<file path="src/rtl/wires_pkg.sv">
// Shared types and constants for the wires puzzle module.
package wires_pkg;

    localparam int DEFAULT_NUM_WIRES = 6;

    // Encoding is visible on state_out and drives sprite selection.
    typedef enum logic [1:0] {
        IDLE        = 2'd0,
        WAIT_INTACT = 2'd1,
        ARMED       = 2'd2,
        DEFUSED     = 2'd3
    } wires_state_t;

    // Wire that must be cut for each puzzle version, for the default wire count.
    localparam int TARGET_LUT [4] = '{1, 3, DEFAULT_NUM_WIRES - 1, 0};

    // Version 2 always targets the last wire, whatever the wire count.
    function automatic int target_wire(input logic [1:0] ver, input int num_wires);
        if (ver == 2'd2) begin
            return num_wires - 1;
        end
        return TARGET_LUT[ver];
    endfunction

endpackage

</file>
<file path="src/rtl/wires_module_debounce.sv">
// Single-bit synchronizer plus stability counter for one wire switch.
// Resets to 1 (intact) so leaving reset never looks like a cut.
module debounce #(
    parameter int DEBOUNCE_CYCLES = 270000
) (
    input  logic clock,
    input  logic reset,
    input  logic raw,
    output logic level
);

    localparam int CNT_W = (DEBOUNCE_CYCLES > 1) ? $clog2(DEBOUNCE_CYCLES) : 1;

    logic             sync_a;
    logic             sync_b;
    logic [CNT_W-1:0] count;

    // Two-flop synchronizer for the asynchronous switch input.
    always_ff @(posedge clock) begin
        // NOTE: non-blocking so sync_b takes the old sync_a; a blocking chain collapses the two flops into one.
        if (!reset) begin
            sync_a <= 1'b1;
            sync_b <= 1'b1;
        end else begin
            sync_a <= raw;
            sync_b <= sync_a;
        end
    end

    // Follow the synchronized value only after it disagrees for DEBOUNCE_CYCLES samples in a row.
    always_ff @(posedge clock) begin
        if (!reset) begin
            level <= 1'b1;
            count <= '0;
        end else if (sync_b == level) begin
            count <= '0;
        end else if (count == CNT_W'(DEBOUNCE_CYCLES - 1)) begin
            level <= sync_b;
            count <= '0;
        end else begin
            count <= count + CNT_W'(1);
        end
    end

endmodule

</file>
<file path="src/rtl/wires_module.sv">
// Wires puzzle: debounces the wire switches, arms once all are intact,
// then reports the correct cut as defused and any other new cut as a strike.
module wires_module
    import wires_pkg::*;
#(
    parameter int NUM_WIRES       = DEFAULT_NUM_WIRES,
    parameter int DEBOUNCE_CYCLES = 270000
) (
    input  logic                 clock,
    input  logic                 reset,
    input  logic                 enable,
    input  logic [1:0]           version,
    input  logic [NUM_WIRES-1:0] wires_in,
    output logic                 defused,
    output logic                 strike,
    output logic [1:0]           state_out,
    output logic [NUM_WIRES-1:0] cut_mask
);

    localparam int IDX_W = $clog2(NUM_WIRES);

    wires_state_t         state;
    logic [1:0]           ver_q;
    logic [NUM_WIRES-1:0] w;
    logic [NUM_WIRES-1:0] w_q;
    logic [NUM_WIRES-1:0] cut;
    logic [NUM_WIRES-1:0] new_cut;
    logic [IDX_W-1:0]     tgt;

    for (genvar i = 0; i < NUM_WIRES; i++) begin : g_wire
        debounce #(
            .DEBOUNCE_CYCLES(DEBOUNCE_CYCLES)
        ) u_debounce (
            .clock(clock),
            .reset(reset),
            .raw  (wires_in[i]),
            .level(w[i])
        );
    end

    // Registered 1->0 detection on the debounced wires; reconnections are ignored.
    always_ff @(posedge clock) begin
        if (!reset) begin
            w_q <= '1;
            cut <= '0;
        end else begin
            w_q <= w;
            cut <= w_q & ~w;
        end
    end

    // Target wire for the latched version and cuts not yet recorded since arming.
    always_comb begin
        tgt     = IDX_W'(target_wire(ver_q, NUM_WIRES));
        new_cut = cut & ~cut_mask;
    end

    // Puzzle FSM with registered defused/strike outputs; enable low overrides every state.
    always_ff @(posedge clock) begin
        if (!reset) begin
            state    <= IDLE;
            ver_q    <= '0;
            cut_mask <= '0;
            defused  <= 1'b0;
            strike   <= 1'b0;
        end else begin
            strike <= 1'b0;
            if (!enable) begin
                state   <= IDLE;
                defused <= 1'b0;
            end else begin
                case (state)
                    IDLE: begin
                        state <= WAIT_INTACT;
                    end
                    WAIT_INTACT: begin
                        if (&w) begin
                            state    <= ARMED;
                            ver_q    <= version;
                            cut_mask <= '0;
                        end
                    end
                    ARMED: begin
                        cut_mask <= cut_mask | new_cut;
                        if (new_cut[tgt]) begin
                            state   <= DEFUSED;
                            defused <= 1'b1;
                        end else if (|new_cut) begin
                            strike <= 1'b1;
                        end
                    end
                    DEFUSED: begin
                        cut_mask <= cut_mask | cut;
                        defused  <= 1'b1;
                    end
                    default: begin
                        state <= IDLE;
                    end
                endcase
            end
        end
    end

    assign state_out = state;

endmodule

</file>
<file path="config.mk">
export PLATFORM = asap7
export DESIGN_NAME = wires_module
export DESIGN_NICKNAME = d
export VERILOG_FILES = /design/src/rtl/wires_pkg.sv /design/src/rtl/wires_module_debounce.sv /design/src/rtl/wires_module.sv
export SDC_FILE = /design/constraint.sdc
export NUM_CORES = 1
export LEC_CHECK = 0
export BUFFER_PORTS_ARGS = -buffer_cell BUFx2_ASAP7_75t_R
export CAP_MARGIN = 20
export CORE_MARGIN = 1.2
export CORE_UTILIZATION = 60
export CORNER = TC
export DETAILED_ROUTE_END_ITERATION = 6
export GPL_ROUTABILITY_DRIVEN = 1
export GPL_TIMING_DRIVEN = 1
export PLACE_DENSITY = 0.87
export SYNTH_ARGS = -nofsm -noshare
export SYNTH_HDL_FRONTEND = slang
export SYNTH_SLANG_ARGS = --single-unit
</file>
<file path="constraint.sdc">
# times in ps, capacitances in fF
create_clock -name clock -period 370 [get_ports clock]
set_input_delay 18.5 -clock clock [delete_from_list [all_inputs] [get_ports clock]]
set_output_delay 18.5 -clock clock [all_outputs]
set_load 5 [all_outputs]
</file>
==> results of run 1 <==
state kept, by name, summed over array words and instances, names as in the netlist:
register and flops:
g_wire.u_debounce.level 6, defused 1, g_wire.u_debounce.sync_b 6, g_wire.u_debounce.sync_a 6, strike 1, w_q 6
state_out 2, cut 6, cut_mask 6, g_wire.u_debounce.count 114, ver_q 2
layout by cell type, fill, tap and decap left out, types with 2 or more instances in the layout:
cell	instances
XNOR2x2_ASAP7_75t_R	6
NAND2x1_ASAP7_75t_R	90
NOR2x1_ASAP7_75t_R	16
AND2x2_ASAP7_75t_R	28
BUFx4f_ASAP7_75t_R	2
AND4x1_ASAP7_75t_R	11
BUFx24_ASAP7_75t_R	2
BUFx10_ASAP7_75t_R	20
INVx3_ASAP7_75t_R	3
BUFx2_ASAP7_75t_R	53
OR5x1_ASAP7_75t_R	21
OAI21x1_ASAP7_75t_R	23
AO21x1_ASAP7_75t_R	8
OA21x2_ASAP7_75t_R	7
XOR2x2_ASAP7_75t_R	23
OR4x1_ASAP7_75t_R	30
OR3x1_ASAP7_75t_R	39
AO221x1_ASAP7_75t_R	2
OR2x2_ASAP7_75t_R	36
INVx5_ASAP7_75t_R	2
DFFHQNx1_ASAP7_75t_R	156
BUFx3_ASAP7_75t_R	5
AND3x1_ASAP7_75t_R	84
INVx1_ASAP7_75t_R	48
AND3x2_ASAP7_75t_R	2
AND5x1_ASAP7_75t_R	3
OA211x2_ASAP7_75t_R	7
tightest hold or removal path, cell delays in order:
cell and delay [ps]:
BUFx2_ASAP7_75t_R 15, BUFx2_ASAP7_75t_R 17, BUFx2_ASAP7_75t_R 17, OR2x2_ASAP7_75t_R 21, BUFx2_ASAP7_75t_R 18
power groups by stage:
stage / sequential [mW] / combinational [mW] / clock, mW
2_1_floorplan: 0.522 / 0.0148 / 0
3_3_place_gp: 0.522 / 0.0180 / 0
3_5_place_dp: 0.522 / 0.0182 / 0
4_1_cts: 0.507 / 0.0229 / 0.501
5_1_grt: 0.505 / 0.0246 / 0.517
6_report: 0.506 / 0.0235 / 0.496
cells in the mapped netlist (all sizes together):
cell    instances  area share, %
OR2            36            3.4
OR5            21            2.7
AO221           2           0.32
OR3            39            3.7
AND4           11            1.2
XOR2           23            4.0
AND2           29            2.8
INV            48            2.3
NAND2          90            8.5
NOR2           16            1.5
OA21            7           0.77
OR4            30            3.3
NOR3            1           0.17
AND3           86            8.2
OAI21          23            2.9
AO21            8           0.76
BUF            20            1.7
DFFHQN        156             49
XNOR2           6            1.0
OA211           7           0.89
AND5            3           0.38
AO22            1           0.14
cell type report:
type                       count  area (um2)
tap                           90        2.62
inverter                      48        2.10
fill                         657        46.1
sequential                   156        45.5
multi-input combinational    439        43.1
clock buffer                  27        5.44
clock inverter                 5       0.423
timing repair buffer          57        4.30
layer usage:
metal / up-vias / global-route usage [%] / share of wire, %
M4: 30 / 2.74 / 6.4
M6: 0 / 0 / 0
M3: 197 / 16.4 / 52
M7: - / 0 / 0
M5: 0 / 2.46 / 1.9
M2: 3049 / 16.7 / 39
M1: 2384 / - / -
worst min-delay path by stage:
stage,cells after the start,to,slack (ps)
floorplan,1,defused,20
global placement,2,defused,44
detailed placement,2,defused,45
CTS,4,ver_q[0],0.00002
global route,5,g_wire[2].u_debounce.sync_a,1
finish,5,g_wire[4].u_debounce.sync_a,6
kinds of logic (layout without fill, tap and decap cells):
family                 Yosys count  after routing
XOR/XNOR                        29             29
flip-flops                     156            156
buffers and inverters           68            137
AO/OA/AOI/OAI                   48             48
AND/OR/NAND/NOR                362            362
metrics by stage:
step | std cells | setup slack, ps | hold slack (ps) | utilization, %
floorplan | 663 | 48.4 | 20.4 | -
detailed placement | 759 | 36.3 | 44.8 | 63.8
global placement | 759 | 42.4 | 44.5 | 63.8
finish | 822 | 29.2 | 6.17 | 69.2
global route | 822 | 15.0 | 1.28 | 69.2
CTS | 819 | 30.8 | 0.0000208 | 69.0
==> results.txt, run 1 <==
----------------------------------------------------
[CTS]
  Number of clock buffers inserted by TritonCTS ... 17
  Cell chosen for the clock root ... BUFx4_ASAP7_75t_R
  # Post-CTS Setup Buffers ... 0
  Maximum number of buffers from clock root to sink ... 2
  Clock Latency Late Sink ... 86 ps
  Depth of the CTS H-tree ... 4
  TritonCTS clock tree ... built
  Post-CTS resize count ... 0
  CTS Hold Bufs ... 28
  Number of sinks on the clock net ... about 160
  Clock Pin Slew Worst Setup and Hold Paths ... 16 ps

[Timing]
  Largest clock skew in the final design ... between 7 and 8 ps
  Transition time at the pin with the least slew margin ... around 130 ps
  Slew Viols, Final ... 0
  Hold violation total from the final report ... 0
  Tightest slew margin relative to the limit ... between 50% and 60%
  Unrepaired setup endpoints after global routing ... no
  Clock period minus final worst setup slack ... roughly 340 ps
  Fmax ... 2.93 GHz
  Share of the clock period used by the worst path ... between 90% and 100%
  Final-report setup violation count ... 0
  Post-route setup TNS ... 0 ps

[Power and ir drop]
  Cell-internal power ... 824 uW
  Switching portion of total power ... around a fifth
  Sequential group share of total power ... 49.3%
  Power spent charging and discharging nets ... around 200 uW
  Part of the total power dissipated in combinational logic ... ~2.3%
  Clock power frac ... between 40% and 50%
  Cell area power density ... between 9000 and 10,000 mW/mm2
  Peak supply drop ... approximately 3600 uV
  Final Power ... roughly 1 mW
  Standby leakage power ... between 90 and 100 nW

[Worst setup path]
  Depth of the most critical reg-to-reg path ... 6
  Reg-to-reg startpoint ... g_wire[0].u_debounce.count[0]
  Critical path peak fanout ... 19
  Library cell contributing the largest single delay on the critical path ... OA211x2_ASAP7_75t_R
  Worst setup path startpoint ... g_wire[0].u_debounce.count[0]
  Most numerous cell on the critical path ... OR4x1_ASAP7_75t_R
  Instance count on the critical path ... 6
  Worst reg2reg setup slack ... 29 ps
  Critical Path RT ... approximately 450 ps
  Endpoint class of the critical path ... flip-flop
  Startpoint Class ... flip-flop
  Worst setup endpoint ... g_wire[0].u_debounce.count[16]
  Crit-path cells ... BUFx3 -> OR4x1 -> OR4x1 -> OR3x1 -> AND3x1 -> OA211x2
  CP Data Arrival Time ... 416 ps
  Slowest Stage Delay on Critical Path ... approximately 68 ps
  Crit path max-delay family ... simple AND/OR/NAND/NOR gates
  Capturing point of the worst reg2reg path ... g_wire[0].u_debounce.count[16]
  Worst Path Class, Setup ... flip-flop to flip-flop
  Critical path buffers and inverters ... 1

[Die]
  Die Outline Area ... between 200 and 250 um2
  Die width ... ~15 um
  Vertical extent of the die ... about 15 um
  Top-level I/O count ... 21
  Cell row count ... 45
  Area of the core ... approximately 150 um2
  Initial Util ... between 60% and 70%

[GRT]
  Pin count of the biggest net entering global routing ... 24
  First-pass GRT wire length ... 2300 um
  Grt total ovfl ... 0
  Number of global-route vias before repair ... 5,511
  All-layer global routing usage ... 7.90%

[Placed design]
  Area of placed instances ... 95.4 um2
  Placed wire-length estimate ... 942 um
  Count of port buffers added during placement ... 20
  Placer's final routability congestion estimate ... roughly 0.56

[Logic synthesis]
  Avg Cell Area, Syn ... 0.139 um2
  Number of warnings issued by yosys ... 1
  Mapped cell area ... 92.2 um2
  Synthesized netlist net count ... 674
  Adder-cell share of the synthesized area ... 0%
  XOR/XNOR share of the synthesized area ... about 5.0%
  Distinct cell type count of the synthesized netlist ... 26
  Largest family of logic cells by synthesized area ... simple AND/OR/NAND/NOR gates
  Number of flip-flops and latches in the synthesized netlist ... between 150 and 200
  Post-synthesis share of cell area spent on and, or, nand and nor gates ... a little over a third
  Compound-cell area share of the yosys netlist ... 5.78%
  Post-synthesis instance total ... approximately 660
  Sequential share of the synthesized area ... ~49%

[Layout]
  Final design instance area without fill ... between 100 and 150 um2
  Synthesis-to-layout area growth ... 12.2%
  Antenna diode instance count ... 0
  Final #Nets ... 730
  Fraction of final layout cells with drive strength greater than 1 ... between 20% and 30%

[Detailed routing]
  Via/cell ratio ... between 6 and 7
  WL M2 ... roughly 530 um
  Number of nets with antenna violations after routing ... 0
  Vias ... 5,660
  WL M4 ... around 86 um
  Initial DRC Count ... roughly 250
  DRC violation count after routing ... 0
  Detailed-route wire length ... about 1300 um
  Detailed-routing iteration count for the pre-antenna-repair pass ... 4
  Routed length per instance ... roughly 1.6 um
  Detailed-routed wire length on M3 ... about 700 um

[Hold path]
  Class of the most critical hold timing path ... input port to flip-flop
  Hold Startpoint ... wires_in[4]

[Status]
  Result of the run ... complete, no violations

[Job]
  Total of max-cap violations ... 0

----------------------------------------------------
Power figures use the tool's default switching activity.
==> run 2: changes to the inputs <==
--- a/config.mk
+++ b/config.mk
@@ -7,13 +7,15 @@
 export LEC_CHECK = 0
 export BUFFER_PORTS_ARGS = -buffer_cell BUFx2_ASAP7_75t_R
 export CAP_MARGIN = 20
+export CELL_PAD_IN_SITES_DETAIL_PLACEMENT = 2
+export CELL_PAD_IN_SITES_GLOBAL_PLACEMENT = 2
 export CORE_MARGIN = 1.2
-export CORE_UTILIZATION = 60
+export CORE_UTILIZATION = 42
 export CORNER = TC
 export DETAILED_ROUTE_END_ITERATION = 6
 export GPL_ROUTABILITY_DRIVEN = 1
 export GPL_TIMING_DRIVEN = 1
-export PLACE_DENSITY = 0.87
+export PLACE_DENSITY = 0.88
 export SYNTH_ARGS = -nofsm -noshare
 export SYNTH_HDL_FRONTEND = slang
 export SYNTH_SLANG_ARGS = --single-unit
==> constraint.sdc (replaced) <==
# times in ps, capacitances in fF
create_clock -name clock -period 390 [get_ports clock]
set_input_delay 19.5 -clock clock [delete_from_list [all_inputs] [get_ports clock]]
set_output_delay 19.5 -clock clock [all_outputs]
set_load 5 [all_outputs]
==> results.txt, run 2 (synthesized netlist as in run 1, its figures left out) <==
----------------------------------------------------
[Worst setup path]
  Critical path peak fanout ... 10
  Endpoint class of the critical path ... flip-flop
  Most numerous cell on the critical path ... OR5x1_ASAP7_75t_R
  Reg-to-reg startpoint ... g_wire[2].u_debounce.count[0]
  Startpoint Class ... flip-flop
  Worst Path Class, Setup ... flip-flop to flip-flop
  Worst setup path startpoint ... g_wire[2].u_debounce.count[0]
  Critical Path RT ... between 400 and 500 ps
  Library cell contributing the largest single delay on the critical path ... OR5x1_ASAP7_75t_R
  CP Data Arrival Time ... roughly 420 ps
  Slowest Stage Delay on Critical Path ... about 81 ps
  Crit-path cells ... OR5x1 -> OR5x1 -> OR4x1 -> XOR2x2 -> AND2x4

[Status]
  Result of the run ... complete, no violations

[Detailed routing]
  Routed length per instance ... ~2 um
  WL M4 ... ~60 um
  WL M2 ... 688 um
  Detailed-routing iteration count for the pre-antenna-repair pass ... 4
  Number of nets with antenna violations after routing ... 0
  Vias ... ~5,700
  Initial DRC Count ... between 60 and 70
  Detailed-routed wire length on M3 ... slightly above 900 um
  Detailed-route wire length ... approximately 1700 um
  DRC violation count after routing ... 0
  Via/cell ratio ... around 6.8

[Layout]
  Final design instance area without fill ... between 100 and 150 um2
  Commonest non-fill, non-tap cell in the layout ... DFFHQNx1_ASAP7_75t_R
  Commonest cells after routing, fill and taps aside ... DFFHQNx1_ASAP7_75t_R (156), NAND2x1_ASAP7_75t_R (90), AND3x1_ASAP7_75t_R (84)
  Antenna diode instance count ... 0
  Synthesis-to-layout area growth ... 11.5%
  Biggest register ... g_wire.u_debounce.count
  Final #Nets ... approximately 730
  Number of flip-flops in the largest register ... around 110
  Fraction of final layout cells with drive strength greater than 1 ... 26.7%

[CTS]
  Maximum number of buffers from clock root to sink ... 2
  # Post-CTS Setup Buffers ... 0
  Number of clock buffers inserted by TritonCTS ... 17
  Post-CTS resize count ... 0
  Depth of the CTS H-tree ... 4
  Clock Pin Slew Worst Setup and Hold Paths ... 16 ps
  Number of sinks on the clock net ... 156
  TritonCTS clock tree ... built
  Cell chosen for the clock root ... BUFx4_ASAP7_75t_R
  Clock Latency Late Sink ... just under 90 ps
  CTS Hold Bufs ... 29

[GRT]
  Number of global-route vias before repair ... around 6,100
  All-layer global routing usage ... under 10%
  Pin count of the biggest net entering global routing ... 25
  Grt total ovfl ... 0
  First-pass GRT wire length ... 2830 um

[Timing]
  Fmax ... 2.87 GHz
  Post-route setup TNS ... 0 ps
  Clock period minus final worst setup slack ... ~350 ps
  Slew Viols, Final ... 0
  Hold violation total from the final report ... 0
  Final-report setup violation count ... 0
  Largest clock skew in the final design ... between 8 and 9 ps
  Unrepaired setup endpoints after global routing ... no
  Transition time at the pin with the least slew margin ... between 100 and 150 ps
  Share of the clock period used by the worst path ... roughly nine tenths
  Tightest slew margin relative to the limit ... 57.8%

[Placed design]
  Placer's final routability congestion estimate ... 0.520
  Count of port buffers added during placement ... 20
  Placed wire-length estimate ... about 1100 um
  Area of placed instances ... between 90 and 100 um2

[Hold path]
  Hold Startpoint ... enable
  Class of the most critical hold timing path ... input port to flip-flop

[Power and ir drop]
  Standby leakage power ... 93.5 nW
  Final Power ... just over 900 uW
  Cell area power density ... ~9000 mW/mm2
  Peak supply drop ... about 3000 uV

[Job]
  Total of max-cap violations ... 0

[Die]
  Cell row count ... 54
  Top-level I/O count ... 21
  Vertical extent of the die ... ~17 um
  Initial Util ... 42.9%
  Die width ... ~17 um
  Area of the core ... between 200 and 250 um2
  Die Outline Area ... between 200 and 300 um2

----------------------------------------------------
[run 2: cell types whose count changed in the layout (fill, tap and decap cells not counted)]
| cell | change |
|---|---|
| BUFx3_ASAP7_75t_R | -2 |
| BUFx4f_ASAP7_75t_R | +3 |
| BUFx10_ASAP7_75t_R | -3 |
| BUFx24_ASAP7_75t_R | -1 |
| BUFx6f_ASAP7_75t_R | -1 |
| INVx5_ASAP7_75t_R | -2 |
| INVx3_ASAP7_75t_R | +1 |
[run 2: final timing paths]
kind                                                        to  slack (ps)  cells after the start
worst min-delay path                              state_out[1]           8                      5
worst min register to register     g_wire[4].u_debounce.sync_b          41                      1
worst max-delay path            g_wire[2].u_debounce.count[17]          42                      5
worst max register to register  g_wire[2].u_debounce.count[17]          42                      5
[run 2: cell type report]
class / instances / area (um2)
timing repair buffer: 54 / 3.98
tap: 108 / 3.15
multi-input combinational: 439 / 43.1
clock inverter: 4 / 0.292
fill: 1316 / 112
sequential: 156 / 45.5
inverter: 48 / 2.10
clock buffer: 26 / 4.74
[run 2: through the flow]
step                hold WS [ps]  instances  util [%]  setup slack (ps)
CTS                        0.403        833      47.8              41.8
floorplan                   21.4        663         -              68.4
global placement            46.0        774      44.5              48.3
finish                      7.70        835      47.9              42.0
detailed placement          46.4        774      44.5              40.4
global route                4.11        835      47.9              31.2
[run 2: critical path, delay by kind of cell (launching register included)]
kind / cells / cell delay [ps]
DFF: 1 / 70
and+or+nand+nor: 4 / 222
xor gates and xnor gates: 1 / 41
[run 2: report_power, final]
group          leakage (nW)  internal (mW)  switching [mW]
Combinational          52.2         0.0108          0.0117
Clock                  7.18          0.247           0.175
Sequential             34.1          0.478         0.00264
[run 2: metal layers]
| metal | up-vias | GRT usage [%] | part of all wire, % |
|---|---|---|---|
| M1 | 2376 | - | - |
| M2 | 3150 | 14.7 | 41 |
| M3 | 111 | 15.7 | 54 |
| M4 | 26 | 2.31 | 3.6 |
| M5 | 0 | 1.42 | 1.2 |
| M6 | 0 | 0 | 0 |
| M7 | - | 0 | 0 |
==> run 3: changes to the inputs <==
--- a/config.mk
+++ b/config.mk
@@ -15,7 +15,7 @@
 export DETAILED_ROUTE_END_ITERATION = 6
 export GPL_ROUTABILITY_DRIVEN = 1
 export GPL_TIMING_DRIVEN = 1
-export PLACE_DENSITY = 0.88
+export PLACE_DENSITY_LB_ADDON = 0.1
 export SYNTH_ARGS = -nofsm -noshare
 export SYNTH_HDL_FRONTEND = slang
 export SYNTH_SLANG_ARGS = --single-unit
==> results.txt, run 3 (synthesized netlist as in run 1, its figures left out) <==
----------------------------------------------------
[Status]
  Failing checks ... hold timing
  Result of the run ... complete, but fails checks

[CTS]
  # Post-CTS Setup Buffers ... 0
  Post-CTS resize count ... 0
  Clock Latency Late Sink ... approximately 84 ps
  Number of sinks on the clock net ... roughly 160
  Cell chosen for the clock root ... BUFx4_ASAP7_75t_R
  TritonCTS clock tree ... built
  Number of clock buffers inserted by TritonCTS ... 17
  Clock Pin Slew Worst Setup and Hold Paths ... ~17 ps
  Depth of the CTS H-tree ... 4
  Maximum number of buffers from clock root to sink ... 2
  CTS Hold Bufs ... 29

[Layout]
  Number of flip-flops in the largest register ... 114
  Commonest cells after routing, fill and taps aside ... DFFHQNx1_ASAP7_75t_R (156), NAND2x1_ASAP7_75t_R (90), AND3x1_ASAP7_75t_R (84)
  Biggest register ... g_wire.u_debounce.count
  Final #Nets ... just over 700
  Commonest non-fill, non-tap cell in the layout ... DFFHQNx1_ASAP7_75t_R
  Synthesis-to-layout area growth ... 13.3%
  Antenna diode instance count ... 0
  Fraction of final layout cells with drive strength greater than 1 ... between 20% and 30%

[Power and ir drop]
  Final Power ... 1.04 mW
  Cell area power density ... approximately 10000 mW/mm2
  Standby leakage power ... 96.4 nW
  Peak supply drop ... between 2000 and 3000 uV

[Worst setup path]
  Worst reg2reg setup slack ... around 41 ps
  Critical path peak fanout ... 10
  Worst setup path startpoint ... g_wire[2].u_debounce.count[0]
  Startpoint Class ... flip-flop
  Capturing point of the worst reg2reg path ... g_wire[2].u_debounce.count[17]
  Endpoint class of the critical path ... flip-flop
  Critical Path RT ... 459 ps
  CP Data Arrival Time ... ~420 ps
  Depth of the most critical reg-to-reg path ... 5
  Reg-to-reg startpoint ... g_wire[2].u_debounce.count[0]
  Worst setup endpoint ... g_wire[2].u_debounce.count[17]
  Worst Path Class, Setup ... flip-flop to flip-flop

[Timing]
  Slew Viols, Final ... 0
  Share of the clock period used by the worst path ... around nine tenths
  Final-report setup violation count ... 0
  Fmax ... 2.87 GHz
  Largest clock skew in the final design ... ~5.8 ps
  Hold violation total from the final report ... 1
  Hold WS ... -0.549 ps
  Post-route setup TNS ... 0 ps
  Clock period minus final worst setup slack ... 349 ps
  Transition time at the pin with the least slew margin ... around 140 ps
  Tightest slew margin relative to the limit ... 57.2%
  Unrepaired setup endpoints after global routing ... no

[GRT]
  First-pass GRT wire length ... approximately 2600 um
  Grt total ovfl ... 0
  All-layer global routing usage ... 6.51%
  Pin count of the biggest net entering global routing ... 26
  Number of global-route vias before repair ... just under 6,000

[Detailed routing]
  Detailed-route wire length ... about 1600 um
  Via/cell ratio ... 6.73
  Detailed-routing iteration count for the pre-antenna-repair pass ... 4
  Vias ... about 5,600
  Routed length per instance ... 1.86 um
  Initial DRC Count ... 139
  Number of nets with antenna violations after routing ... 0
  DRC violation count after routing ... 0

[Die]
  Die Outline Area ... about 300 um2
  Die width ... between 15 and 20 um
  Top-level I/O count ... 21
  Initial Util ... a little over two fifths
  Vertical extent of the die ... ~17 um
  Area of the core ... roughly 210 um2
  Cell row count ... 54

[Job]
  Total of max-cap violations ... 0

[Placed design]
  Count of port buffers added during placement ... 20
  Placed wire-length estimate ... around 1100 um
  Placer's final routability congestion estimate ... 0.523

[Hold path]
  Class of the most critical hold timing path ... input port to flip-flop
  Hold Startpoint ... reset

----------------------------------------------------
## run 3: cell types whose count changed in the layout (fill, tap and decap cells not counted), sizes merged
cell  previous run  this run
INV             52        54
BUF             80        79
## run 3: cell type report
cell class / count / area [um2]
fill: 1324 / 110
sequential: 156 / 45.5
multi-input combinational: 439 / 43.1
clock buffer: 26 / 6.20
timing repair buffer: 53 / 3.91
tap: 108 / 3.15
inverter: 48 / 2.10
clock inverter: 6 / 0.569
## run 3: how the worst min path moves through the flow
stage	end	slack, ps	cells past startpoint
final	g_wire[2].u_debounce.sync_b	-0.5	3
after global routing	g_wire[2].u_debounce.sync_b	2	3
after CTS	ver_q[0]	0.2	4
after detailed placement	defused	45	2
after global placement	defused	44	2
after floorplan	defused	21	1
## run 3: per-layer routing
layer / wire (um) / vias to the layer above / track usage [%]
M7: 0 / - / 0
M1: - / 2376 / -
M2: 702 / 3117 / 14.8
M6: 0 / 0 / 0
M3: 775 / 107 / 13.4
M4: 55 / 24 / 1.89
M5: 22 / 0 / 1.53
## run 3: power breakdown
group / total [mW] / internal [mW] / switching [mW]
Clock: 0.540 / 0.346 / 0.194
Sequential: 0.480 / 0.477 / 0.00265
Combinational: 0.0220 / 0.0107 / 0.0113
## run 3: metrics by stage
stage,utilization (%),worst slack (ps),cells,cell area (um2)
2_1_floorplan,-,68.4,663,92.2
3_3_place_gp,44.5,46.8,774,95.6
3_5_place_dp,44.5,39.6,774,95.6
4_1_cts,48.6,39.2,835,104
5_1_grt,48.6,28.4,836,105
6_report,48.6,41.5,836,105
## run 3: critical path, cell delays in order (launching register included)
cell and delay [ps]:
DFFHQNx1_ASAP7_75t_R 71, OR5x1_ASAP7_75t_R 63, OR5x1_ASAP7_75t_R 80, OR4x1_ASAP7_75t_R 59, XOR2x2_ASAP7_75t_R 41, AND2x4_ASAP7_75t_R 18
